`config.mk`:
```
export PLATFORM = asap7
export DESIGN_NAME = bus_share_arbiter
export DESIGN_NICKNAME = d
export VERILOG_FILES = /design/src/rtl/bus_share_arbiter_pkg.sv /design/src/rtl/bus_share_arbiter_hold_timer.sv /design/src/rtl/bus_share_arbiter.sv
export SDC_FILE = /design/constraint.sdc
export NUM_CORES = 1
export LEC_CHECK = 0
export ABC_CLOCK_PERIOD_IN_PS = 680
export BUFFER_PORTS_ARGS = -buffer_cell BUFx3_ASAP7_75t_R
export CAP_MARGIN = 10
export CORE_MARGIN = 0.5
export CORE_UTILIZATION = 50
export CORNER = TC
export CTS_CLUSTER_SIZE = 24
export DETAILED_ROUTE_END_ITERATION = 12
export HOLD_SLACK_MARGIN = 6.0
export PLACE_DENSITY = 0.77
export SYNTH_ARGS = -nofsm -noshare
export SYNTH_HDL_FRONTEND = slang
export SYNTH_HIERARCHICAL = 1
export SYNTH_MINIMUM_KEEP_SIZE = 0
export SYNTH_SLANG_ARGS = --single-unit
```
`constraint.sdc`:
```
# times in ps, capacitances in fF
create_clock -name clk -period 680 [get_ports clk]
set_input_delay 136 -clock clk [delete_from_list [all_inputs] [get_ports clk]]
set_output_delay 136 -clock clk [all_outputs]
set_load 1 [all_outputs]
```
`src/rtl/bus_share_arbiter_pkg.sv`:
```
// Shared definitions for the two-requester bus-share arbiter:
// FSM state encodings, owner codes and the hold counter width helper.
package bus_share_arbiter_pkg;

  typedef enum logic [1:0] {
    ST_IDLE  = 2'd0,
    ST_OWN_A = 2'd1,
    ST_OWN_B = 2'd2
  } arb_state_t;

  typedef enum logic {
    OWN_IS_A = 1'b0,
    OWN_IS_B = 1'b1
  } owner_t;

  // Hold counter needs to reach MAX_HOLD-1 without wrapping.
  function automatic int hold_cw(input int max_hold);
    return $clog2(max_hold) + 1;
  endfunction

endpackage

```
`src/rtl/bus_share_arbiter_hold_timer.sv`:
```
// Saturating up-counter tracking how long the current owner has held the bus.
// expired is high once the count has reached MAX_HOLD-1.
module bus_share_arbiter_hold_timer #(
  parameter int MAX_HOLD = 4,
  parameter int CW       = $clog2(MAX_HOLD) + 1
) (
  input  logic clk,
  input  logic rst_n,
  input  logic clear,
  input  logic enable,
  output logic expired
);

  localparam logic [CW-1:0] LAST = CW'(MAX_HOLD - 1);

  logic [CW-1:0] count_q;

  // Clear wins over counting; the count stops at LAST instead of wrapping.
  always_ff @(posedge clk or negedge rst_n) begin
    if (!rst_n) begin
      count_q <= '0;
    end else if (clear) begin
      count_q <= '0;
    end else if (enable && (count_q != LAST)) begin
      count_q <= count_q + 1'b1;
    end
  end

  assign expired = (count_q == LAST);

endmodule

```
`src/rtl/bus_share_arbiter.sv`:
```
// Round-robin arbiter sharing one registered WIDTH-bit bus P between
// requesters A and B, with a bounded hold time under contention.
//
//  state    | meaning
//  ---------+-------------------------------------------------
//  ST_IDLE  | nobody owns the bus, waiting for a request
//  ST_OWN_A | A owns the bus, sel steers data_a onto P
//  ST_OWN_B | B owns the bus, sel steers data_b onto P
module bus_share_arbiter
  import bus_share_arbiter_pkg::*;
#(
  parameter int WIDTH    = 4,
  parameter int MAX_HOLD = 4
) (
  input  logic             clk,
  input  logic             rst_n,
  input  logic             req_a,
  input  logic [WIDTH-1:0] data_a,
  input  logic             req_b,
  input  logic [WIDTH-1:0] data_b,
  output logic             gnt_a,
  output logic             gnt_b,
  output logic             sel,
  output logic [WIDTH-1:0] P,
  output logic             p_valid
);

  localparam int CW = hold_cw(MAX_HOLD);

  arb_state_t state_q;
  arb_state_t state_d;
  owner_t     last_owner_q;
  logic       hold_expired;
  logic       timer_clear;
  logic       timer_enable;

  // The counter restarts on every entry into an owning state and sits at zero in IDLE.
  assign timer_clear  = (state_q == ST_IDLE) || (state_d != state_q);
  assign timer_enable = (state_q == ST_OWN_A) || (state_q == ST_OWN_B);

  bus_share_arbiter_hold_timer #(
    .MAX_HOLD (MAX_HOLD),
    .CW       (CW)
  ) u_hold_timer (
    .clk     (clk),
    .rst_n   (rst_n),
    .clear   (timer_clear),
    .enable  (timer_enable),
    .expired (hold_expired)
  );

  // State register; last_owner remembers who left an owning state most recently.
  always_ff @(posedge clk or negedge rst_n) begin
    if (!rst_n) begin
      state_q      <= ST_IDLE;
      last_owner_q <= OWN_IS_B;
    end else begin
      state_q <= state_d;
      if ((state_q == ST_OWN_A) && (state_d != ST_OWN_A)) begin
        last_owner_q <= OWN_IS_A;
      end else if ((state_q == ST_OWN_B) && (state_d != ST_OWN_B)) begin
        last_owner_q <= OWN_IS_B;
      end
    end
  end

  // Next-state logic: release first, then forced rotation once the hold time is used up.
  always_comb begin
    state_d = state_q;
    unique case (state_q)
      ST_IDLE: begin
        if (req_a && req_b) begin
          state_d = (last_owner_q == OWN_IS_A) ? ST_OWN_B : ST_OWN_A;
        end else if (req_a) begin
          state_d = ST_OWN_A;
        end else if (req_b) begin
          state_d = ST_OWN_B;
        end
      end
      ST_OWN_A: begin
        if (!req_a && req_b) begin
          state_d = ST_OWN_B;
        end else if (!req_a) begin
          state_d = ST_IDLE;
        end else if (req_b && hold_expired) begin
          state_d = ST_OWN_B;
        end
      end
      ST_OWN_B: begin
        if (!req_b && req_a) begin
          state_d = ST_OWN_A;
        end else if (!req_b) begin
          state_d = ST_IDLE;
        end else if (req_a && hold_expired) begin
          state_d = ST_OWN_A;
        end
      end
      default: state_d = ST_IDLE;
    endcase
  end

  // Grants and mux select decode straight from the state register, so they can never overlap.
  always_comb begin
    gnt_a = (state_q == ST_OWN_A);
    gnt_b = (state_q == ST_OWN_B);
    sel   = (state_q == ST_OWN_A);
  end

  // Capture the owner's word only while it still requests; otherwise P holds its last value.
  always_ff @(posedge clk or negedge rst_n) begin
    if (!rst_n) begin
      P       <= '0;
      p_valid <= 1'b0;
    end else if ((state_q == ST_OWN_A) && req_a) begin
      P       <= data_a;
      p_valid <= 1'b1;
    end else if ((state_q == ST_OWN_B) && req_b) begin
      P       <= data_b;
      p_valid <= 1'b1;
    end else begin
      p_valid <= 1'b0;
    end
  end

endmodule
```
==> results of run 1 <==
-- cell usage after synthesis (all sizes together), types with 3 or more instances --
cell	count	area (µm²)
OAI21	4	0.4666
AO21	3	0.2624
OA21	10	1.021
OR3	7	0.6269
OA211	3	0.3499
DFFASRHQN	11	4.170
INV	12	0.5832
AND3	3	0.2770
AND2	6	0.5249
BUF	3	0.2916
-- worst paths after layout --
path                                                          start                                   to  slack, ps  cells after the start
worst max-delay path                           state_q[1]$_DFF_PN0_                                gnt_b        322                      3
max in group asynchronous                                     rst_n             last_owner_q$_DFFE_PN1P_        562                      1
min in group asynchronous                                     rst_n                     P[1]$_DFFE_PN0P_         87                      1
worst min register to register  u_hold_timer/count_q[2]$_DFFE_PN0P_  u_hold_timer/count_q[2]$_DFFE_PN0P_         66                      1
worst max register to register  u_hold_timer/count_q[0]$_DFFE_PN0P_  u_hold_timer/count_q[1]$_DFFE_PN0P_        406                      7
worst min-delay path            u_hold_timer/count_q[2]$_DFFE_PN0P_  u_hold_timer/count_q[2]$_DFFE_PN0P_         66                      1
-- kinds of logic after synthesis --
kind of cell           Yosys count  synth area share (%)
DFF                             11                 42.94
and+or+nand+nor                 22                 20.42
buffers and inverters           15                 9.009
other                            2                0.9009
AOI/OAI and AO/OA               23                 26.73
-- flip-flops by register name, summed over array words and instances, names as in the netlist --
name	flops
P	4
state_q	2
p_valid	1
u_hold_timer/count_q	3
last_owner_q	1
-- worst max-delay path, stage by stage (launching register included) --
cell,delay (ps)
DFFASRHQNx1,97
INVx2,34
AND2x2,32
BUFx3,18
-- area by class of cell --
| class | instances | share of cell area (%) |
|---|---|---|
| Multi-Input combinational cell | 45 | 35.68 |
| Sequential cell | 11 | 32.50 |
| Timing Repair Buffer | 19 | 12.95 |
| Tap cell | 32 | 7.273 |
| Inverter | 12 | 4.545 |
| Tie cell | 11 | 3.750 |
| Clock buffer | 4 | 3.295 |
-- metrics by stage --
stage | worst slack, ps | total power (W) | instances | instance area, µm²
2_1_floorplan | 400.1 | 0.00004011 | 82 | 10.10
3_3_place_gp | 373.5 | 0.00004710 | 130 | 12.41
3_5_place_dp | 371.2 | 0.00004735 | 130 | 12.41
4_1_cts | 322.3 | 0.00006450 | 134 | 12.83
5_1_grt | 313.9 | 0.00006634 | 134 | 12.83
6_report | 322.4 | 0.00006406 | 134 | 12.83
-- cells in the final DEF, fill, tap and decap left out, drive strengths merged, types with 2 or more instances in the layout --
cell type | Yosys | routed
BUF | 3 | 23
DFFASRHQN | 11 | 11
TIEHI | 2 | 11
OA211 | 3 | 3
NAND2 | 2 | 2
OR3 | 7 | 7
AND3 | 3 | 3
OR4 | 2 | 2
OAI21 | 4 | 4
AO21 | 3 | 3
OA21 | 10 | 10
INV | 12 | 12
AND2 | 6 | 6
-- metal layers --
| layer | vias to the layer above | GRT usage [%] |
|---|---|---|
| M2 | 374 | 16.95 |
| M1 | 291 | - |
| M6 | 0 | 0 |
| M5 | 0 | 4.368 |
| M7 | - | 0 |
| M3 | 46 | 14.22 |
| M4 | 15 | 2.112 |
-- power by group through the flow --
stage | combinational (W) | sequential [W] | clock (W)
2_1_floorplan | 0.0000174 | 0.0000227 | 0
4_1_cts | 0.0000234 | 0.0000236 | 0.0000175
6_report | 0.0000232 | 0.0000236 | 0.0000172
3_5_place_dp | 0.0000233 | 0.0000240 | 0
5_1_grt | 0.0000244 | 0.0000238 | 0.0000182
3_3_place_gp | 0.0000231 | 0.0000240 | 0
==> impl_metrics.py, run 1 <==
metrics = {
    "timing": {
        "finalMaxSlewViolations": 0,
        "finalHoldViolCount": 0,
        "tightest_slew_ps": 91.25,
        "max_freq_ghz": 2.796,
        "finalSetupViolations": 0,
        "hold-worst-slack_ps": 66.00,
        "rsz0062_at_grt": "false",
        "max_slew_margin_pct": 71.48,
        "skew_ps": 3.033,
        "fin_setup_tns_ps": 0,
        "fin_crit_sh_pct": 52.59,
        "min_period_ps": 357.6,
    },
    "logic_synthesis": {
        "ys.flop_type": "DFFASRHQNx1",
        "ys_ff_latch": 11,
        "synthArstFlopShare_pct": 100.0,
        "synth_cell_type_count": 23,
        "syn_area_per_cell_um2": 0.1330,
        "ys_warn_count": 33,
        "seq_area_frac_synth_pct": 42.94,
        "synthCells": 73,
        "netlist_area_um2": 9.710,
    },
    "layout": {
        "multi_input_area_um2": 4.578,
        "seq_area_um2": 4.170,
        "areaGrowthSynthToFinish_pct": 32.14,
        "diodes": 0,
        "drive_above_1_share_pct": 47.06,
        "nNetsFinal": 115,
        "fillers": 103,
        "utilization_pct": 68.75,
    },
    "grt": {
        "grt-ovfl-total": 0,
        "first_global_vias": 685,
        "grt_max_degree": 12,
        "grt_pass1_wl_um": 269,
        "grt_usage_pct": 7.605,
    },
    "critical_path": {
        "critPathCaptureType": "output pin",
        "cp_max_fo": 11,
        "cp_data_required_time_ps": 544,
        "critPathKind": "register to output pin",
        "worst_setup_path_start_kind": "register",
        "arrival_ps": 222,
    },
    "power_and_ir_drop": {
        "sw_frac_of_total_pct": 30.87,
        "p_leak_nw": 9.275,
        "seq_power_share_pct": 36.9,
        "pwr-share-clk_pct": 26.8,
        "power_density_nw_per_um2": 4993,
        "p_sw_w": 0.00001977,
        "combinationalPowerShare_pct": 36.3,
        "intPower_w": 0.00004428,
        "peakVddDrop_mv": 1.659,
    },
    "drt": {
        "drt_iter0_drc": 5,
        "routed-wl-m3_um": 76,
        "drt-pass1-iter-count": 2,
        "detailroute.wirelength.m4_um": 12,
        "drt-m2-wl_um": 57,
        "routed.top_layer": "M5",
        "routed_via_density": 5.418,
        "drc": 0,
        "wire_per_inst_um": 1.172,
        "drtAntennaViolNets": 0,
        "num_vias": 726,
        "wl_um": 157,
    },
    "cts": {
        "cts_resized": 0,
        "clk_latency_ps": 40,
        "clockBufferDepth": 2,
        "clock-sinks": 11,
        "cts_tree": "done",
        "cts_setup_buffers": 0,
        "cts_hold_buf": 0,
        "cts_made_buffers": 3,
        "h-tree-depth": 1,
        "clk_pin_slew_ps": 23,
        "cts_root_buffer": "BUFx2",
    },
    "floorplanning": {
        "die_area_um2": 29.22,
        "boundaryPins": 20,
        "core_um2": 18.66,
        "die-width_um": 5.406,
        "fp-row-count": 16,
        "die_h_um": 5.406,
        "start_util_pct": 52.03,
    },
    "placement": {
        "portBuffers": 19,
        "gp_congestion": 0.4767,
        "dp_hpwl_um": 126.2,
    },
    "job": {
        "drv_cap": 0,
    },
    "run_status": {
        "status": "completed",
    },
    "hold_path": {
        "hold_class": "register to register",
    },
}
(Power assumes the default switching activity.)
==> inputs of run 2 (changes only) <==
--- a/config.mk
+++ b/config.mk
@@ -5,16 +5,17 @@
 export SDC_FILE = /design/constraint.sdc
 export NUM_CORES = 1
 export LEC_CHECK = 0
-export ABC_CLOCK_PERIOD_IN_PS = 680
+export ABC_AREA = 1
+export ABC_CLOCK_PERIOD_IN_PS = 310
 export BUFFER_PORTS_ARGS = -buffer_cell BUFx3_ASAP7_75t_R
 export CAP_MARGIN = 10
 export CORE_MARGIN = 0.5
-export CORE_UTILIZATION = 50
+export CORE_UTILIZATION = 48
 export CORNER = TC
 export CTS_CLUSTER_SIZE = 24
 export DETAILED_ROUTE_END_ITERATION = 12
 export HOLD_SLACK_MARGIN = 6.0
-export PLACE_DENSITY = 0.77
+export PLACE_DENSITY = 0.75
 export SYNTH_ARGS = -nofsm -noshare
 export SYNTH_HDL_FRONTEND = slang
 export SYNTH_HIERARCHICAL = 1
==> constraint.sdc (replaced) <==
# times in ps, capacitances in fF
create_clock -name clk -period 310 [get_ports clk]
set_input_delay 62 -clock clk [delete_from_list [all_inputs] [get_ports clk]]
set_output_delay 62 -clock clk [all_outputs]
set_load 1 [all_outputs]
==> run 2 against run 1 <==
Net effect: non-clock buffer count rose by 1; via count rose by 11%; hold slack lost 52 ps; synthesized cell count up 22%; final area grew 14%; global-route usage fell by 0.16 points; first-iteration DRC count up 20%.
==> impl_metrics.py, run 2 <==
metrics = {
    "layout": {
        "final_cell_area_um2": 14.59,
        "largest_reg_flops": 4,
        "instances_no_fill": 153,
        "nNetsFinal": 130,
        "layout_commonest_cell": "BUFx3",
        "drive_above_1_share_pct": 38.46,
        "final_cell_mix": "BUFx3, INVx1, DFFASRHQNx1, TIEHIx1, NOR2x1",
        "max_flop_register": "P",
        "areaGrowthSynthToFinish_pct": 23.58,
        "top_regs": "P: 4 flops, u_hold_timer/count_q: 3 flops, state_q: 2 flops",
        "diodes": 0,
    },
    "timing": {
        "fin_setup_tns_ps": 0,
        "finalMaxSlewViolations": 0,
        "max_slew_margin_pct": 68.00,
        "max_freq_ghz": 3.562,
        "skew_ps": 3.162,
        "finalSetupViolations": 0,
        "fin_crit_sh_pct": 90.57,
        "rsz0062_at_grt": "false",
        "hold-worst-slack_ps": 13.57,
        "finalHoldViolCount": 0,
        "tightest_slew_ps": 102.4,
        "min_period_ps": 280.8,
    },
    "grt": {
        "grt-ovfl-total": 0,
        "grt_max_degree": 12,
        "first_global_vias": 797,
        "grt_pass1_wl_um": 336,
        "grt_usage_pct": 7.450,
    },
    "cts": {
        "cts_root_buffer": "BUFx2",
        "cts_made_buffers": 3,
        "cts_resized": 0,
        "clockBufferDepth": 2,
        "cts_hold_buf": 0,
        "h-tree-depth": 1,
        "clock-sinks": 11,
        "clk_pin_slew_ps": 23,
        "cts_setup_buffers": 0,
        "cts_tree": "done",
        "clk_latency_ps": 40,
    },
    "power_and_ir_drop": {
        "p_leak_nw": 9.335,
        "intPower_w": 0.0001466,
        "power_density_nw_per_um2": 17700,
        "p_sw_w": 0.0001116,
        "seq_power_share_pct": 33.0,
        "pwr-share-clk_pct": 10.7,
        "combinationalPowerShare_pct": 56.3,
        "sw_frac_of_total_pct": 43.22,
        "peakVddDrop_mv": 5.770,
    },
    "critical_path": {
        "cp_data_required_time_ps": 248,
        "r2r-start": "state_q[1]$_DFF_PN0_",
        "rrSetupSlack_ps": 44,
        "critPathCaptureType": "output pin",
        "timing.rr.end": "P[2]$_DFFE_PN0P_",
        "worst_setup_path_start_kind": "register",
        "critPathKind": "register to output pin",
        "reg2reg_depth": 5,
        "arrival_ps": 219,
        "cp_max_fo": 7,
    },
    "drt": {
        "routed.top_layer": "M5",
        "detailroute.wirelength.m4_um": 20,
        "drt-m2-wl_um": 68,
        "routed_via_density": 5.275,
        "drtAntennaViolNets": 0,
        "wl_um": 190,
        "wire_per_inst_um": 1.242,
        "routed-wl-m3_um": 100,
        "drt-pass1-iter-count": 2,
        "num_vias": 807,
        "drc": 0,
        "drt_iter0_drc": 6,
    },
    "logic_synthesis": {
        "synth_cell_type_count": 23,
        "synthCells": 89,
        "synthArstFlopShare_pct": 100.0,
        "synth_top_area_cell": "DFFASRHQNx1",
        "synth-simple-area-share_pct": 27.90,
        "synth_compound_area_share_pct": 24.32,
        "syn_area_per_cell_um2": 0.1327,
        "netlist.area_leader.share_pct": 35.31,
        "ys_ff_latch": 11,
        "synth-xor-area-share_pct": 0,
        "synth_comb_area_leader": "simple AND/OR/NAND/NOR gates",
        "ys.flop_type": "DFFASRHQNx1",
        "netlist_area_um2": 11.81,
        "synth_commonest_cells": "INVx1, DFFASRHQNx1, NOR2x1",
        "yosysMostFrequentCell": "INVx1",
        "synthAdderAreaFrac_pct": 0,
        "synth_area_leaders": "DFFASRHQNx1, NOR2x1, NAND2x1, NOR2x2, AO21x1",
        "ys_warn_count": 33,
        "seq_area_frac_synth_pct": 35.31,
    },
    "placement": {
        "dp_cells": 149,
        "dpl_cell_area_um2": 14.30,
        "portBuffers": 19,
        "gp_congestion": 0.4811,
        "dp_hpwl_um": 156.6,
    },
    "floorplanning": {
        "die_area_um2": 35.52,
        "start_util_pct": 49.45,
        "die-width_um": 5.960,
        "boundaryPins": 20,
        "die_h_um": 5.960,
        "core_um2": 23.88,
        "fp-row-count": 18,
    },
    "run_status": {
        "status": "completed",
    },
    "job": {
        "drv_cap": 0,
    },
    "hold_path": {
        "hold_class": "input pin to asynchronous set/reset pin",
    },
}
[run 2: changes by cell type after synthesis, moves of 5 or more]
cell / before / now
NOR2x2: 0 / 5
AND2x2: 6 / 1
OA21x2: 10 / 5
NAND2x1: 2 / 9
OR3x1: 6 / 0
NOR2x1: 1 / 10
[run 2: through the flow]
step | util (%) | worst slack, ps | power (W)
after floorplan | - | 68.30 | 0.0002099
after global routing | 61.11 | 23.78 | 0.0002686
after detailed placement | 59.89 | 46.95 | 0.0002324
final | 61.11 | 29.23 | 0.0002583
after CTS | 61.11 | 29.32 | 0.0002596
after global placement | 59.89 | 48.37 | 0.0002307
[run 2: logic make-up after synthesis]
logic type,Yosys count
and+or+nand+nor,31
AOI/OAI and AO/OA,26
buffers and inverters,19
DFF,11
other,2
[run 2: final cells by class]
cell class | instances | area (µm²)
Fill cell | 138 | 9.287
Multi-Input combinational cell | 57 | 6.167
Sequential cell | 11 | 4.170
Timing Repair Buffer | 20 | 1.750
Tap cell | 36 | 1.050
Inverter | 14 | 0.6853
Tie cell | 11 | 0.4811
Clock buffer | 4 | 0.2916
[run 2: how the worst max path moves through the flow]
stage / slack [ps] / cells after the start / end / startpoint
after floorplan: 68 / 7 / u_hold_timer/count_q[0]$_DFFE_PN0P_ / u_hold_timer/count_q[1]$_DFFE_PN0P_
after global placement: 48 / 5 / P[2]$_DFFE_PN0P_ / state_q[1]$_DFF_PN0_
after detailed placement: 47 / 5 / P[3]$_DFFE_PN0P_ / state_q[1]$_DFF_PN0_
after CTS: 29 / 2 / gnt_a / state_q[0]$_DFF_PN0_
after global routing: 24 / 2 / gnt_a / state_q[0]$_DFF_PN0_
final: 29 / 2 / gnt_a / state_q[0]$_DFF_PN0_
[run 2: worst max-delay path: stages (launching register included)]
cell and delay (ps):
DFFASRHQNx1 102, NOR2x1 45, BUFx3 30
[run 2: per-layer routing]
layer,vias up,GRT usage [%]
M1,321,-
M2,433,16.24
M3,46,15.91
M4,7,2.445
M5,0,1.513
M6,0,0
M7,-,0
[run 2: power groups by stage]
stage                     sequential, W  combinational [W]  clock [W]
after global routing          0.0000868           0.000153  0.0000289
final                         0.0000852           0.000145  0.0000275
after global placement        0.0000864           0.000144          0
after floorplan               0.0000793           0.000131          0
after CTS                     0.0000854           0.000146  0.0000278
after detailed placement      0.0000866           0.000146          0
==> inputs of run 3 (changes only) <==
--- a/config.mk
+++ b/config.mk
@@ -15,7 +15,7 @@
 export CTS_CLUSTER_SIZE = 24
 export DETAILED_ROUTE_END_ITERATION = 12
 export HOLD_SLACK_MARGIN = 6.0
-export PLACE_DENSITY = 0.75
+export PLACE_DENSITY_LB_ADDON = 0.08
 export SYNTH_ARGS = -nofsm -noshare
 export SYNTH_HDL_FRONTEND = slang
 export SYNTH_HIERARCHICAL = 1
==> run 3 against run 2 <==
Net effect: via count decreased by 2.7%; worst setup slack improved by 12 ps; power increased by 3.6%; wire length decreased by 4.7%; critical path type unchanged; critical endpoint unchanged; largest cell class unchanged; highest routed layer unchanged.
==> impl_metrics.py, run 3 (synthesis results as in run 2) <==
metrics = {
    "critical_path": {
        "cp_max_fo": 5,
        "slowest_stage": "DFFASRHQNx1",
        "critPathKind": "register to output pin",
        "reg2reg_depth": 5,
        "startpoint": "state_q[1]$_DFF_PN0_",
        "worst_setup_path_start_kind": "register",
        "cp_slowest_stage_delay_ps": 90,
        "rrSetupSlack_ps": 50,
        "timing.rr.end": "P[1]$_DFFE_PN0P_",
        "r2r-start": "state_q[1]$_DFF_PN0_",
        "critPathCaptureType": "output pin",
        "cp_data_required_time_ps": 248,
        "cp_cell_sequence": "INVx1, NOR2x1, BUFx3",
        "arrival_ps": 207,
    },
    "cts": {
        "clockBufferDepth": 2,
        "clk_pin_slew_ps": 23,
        "cts_root_buffer": "BUFx2",
        "clock-sinks": 11,
        "cts_setup_buffers": 0,
        "cts_made_buffers": 3,
        "h-tree-depth": 1,
        "cts_tree": "done",
        "cts_resized": 0,
        "clk_latency_ps": 41,
        "cts_hold_buf": 0,
    },
    "placement": {
        "dp_hpwl_um": 145.7,
        "gp_congestion": 0.4768,
        "post-place-ws_ps": 50.49,
        "portBuffers": 19,
        "dp_cells": 149,
    },
    "timing": {
        "skew_ps": 3.037,
        "hold-worst-slack_ps": 12.28,
        "finalHoldViolCount": 0,
        "tightest_slew_ps": 77.86,
        "min_period_ps": 268.9,
        "rsz0062_at_grt": "false",
        "max_slew_margin_pct": 75.67,
        "finalSetupViolations": 0,
        "max_freq_ghz": 3.719,
        "fin_crit_sh_pct": 86.73,
        "setup_slack_ps": 41.12,
        "finalMaxSlewViolations": 0,
        "fin_setup_tns_ps": 0,
    },
    "layout": {
        "layout_commonest_cell": "BUFx3",
        "fillers": 149,
        "instances_no_fill": 153,
        "areaGrowthSynthToFinish_pct": 24.69,
        "utilization_pct": 61.66,
        "max_flop_register": "P",
        "final_cell_mix": "BUFx3, INVx1, DFFASRHQNx1, TIEHIx1, NOR2x1",
        "nNetsFinal": 130,
        "largest_reg_flops": 4,
        "diodes": 0,
        "top_regs": "P: 4 flops, u_hold_timer/count_q: 3 flops, state_q: 2 flops",
        "drive_above_1_share_pct": 38.46,
    },
    "drt": {
        "num_vias": 785,
        "drc": 0,
        "drtAntennaViolNets": 0,
        "wire_per_inst_um": 1.183,
        "drt-pass1-iter-count": 2,
        "drt_iter0_drc": 12,
        "wl_um": 181,
        "routed_via_density": 5.131,
    },
    "grt": {
        "grt_max_degree": 12,
        "grt_usage_pct": 7.626,
        "grt_pass1_wl_um": 326,
        "first_global_vias": 778,
        "grt-ovfl-total": 0,
    },
    "power_and_ir_drop": {
        "p_sw_w": 0.0001108,
        "peakVddDrop_mv": 5.706,
        "intPower_w": 0.0001566,
        "pwr-share-clk_pct": 14.3,
        "seq_power_share_pct": 31.2,
        "p_leak_nw": 9.574,
        "sw_frac_of_total_pct": 41.44,
        "combinationalPowerShare_pct": 54.5,
        "power_density_nw_per_um2": 18160,
    },
    "floorplanning": {
        "die_h_um": 5.960,
        "start_util_pct": 49.45,
        "die_area_um2": 35.52,
        "boundaryPins": 20,
        "die-width_um": 5.960,
        "fp-row-count": 18,
        "core_um2": 23.88,
    },
    "job": {
        "drv_cap": 0,
    },
    "hold_path": {
        "hold_class": "input pin to asynchronous set/reset pin",
    },
    "run_status": {
        "status": "completed",
    },
}
-- run 3: final cells by class --
| cell class | instances | area (µm²) | area share, % |
|---|---|---|---|
| Clock buffer | 4 | 0.4228 | 2.871 |
| Tie cell | 11 | 0.4811 | 3.267 |
| Inverter | 14 | 0.6853 | 4.653 |
| Timing Repair Buffer | 20 | 1.750 | 11.88 |
| Tap cell | 36 | 1.050 | 7.129 |
| Multi-Input combinational cell | 57 | 6.167 | 41.88 |
| Sequential cell | 11 | 4.170 | 28.32 |
-- run 3: worst max path at each step --
stage                                                      to  slack [ps]
after detailed placement                     P[0]$_DFFE_PN0P_          50
after CTS                                               gnt_a          39
after floorplan           u_hold_timer/count_q[0]$_DFFE_PN0P_          68
after global routing                                      sel          33
after global placement                       P[3]$_DFFE_PN0P_          52
final                                                   gnt_a          41
-- run 3: worst max-delay path, delay by kind of cell (launching register included) --
kind	cells	cell delay, ps
flip-flops	1	90
AND/OR/NAND/NOR	1	24
buffers and inverters	2	51
-- run 3: power by group through the flow --
stage	Sequential, W	Clock [W]	Combinational [W]
floorplan	0.0000793	0	0.000131
global placement	0.0000845	0	0.000147
detailed placement	0.0000847	0	0.000147
CTS	0.0000838	0.0000391	0.000147
global route	0.0000849	0.0000412	0.000154
finish	0.0000834	0.0000382	0.000146
-- run 3: metrics by stage --
stage	cell area (µm²)	total power [W]
global route	14.73	0.0002804
finish	14.73	0.0002675
detailed placement	14.30	0.0002317
global placement	14.30	0.0002310
CTS	14.73	0.0002699
floorplan	12.20	0.0002099
-- run 3: layer usage --
| metal | up-vias | track usage, % | wire length (µm) |
|---|---|---|---|
| M1 | 321 | - | - |
| M2 | 410 | 17.09 | 72 |
| M3 | 39 | 14.06 | 87 |
| M4 | 15 | 2.323 | 11 |
| M5 | 0 | 4.288 | 9 |
| M6 | 0 | 0 | 0 |
| M7 | - | 0 | 0 |
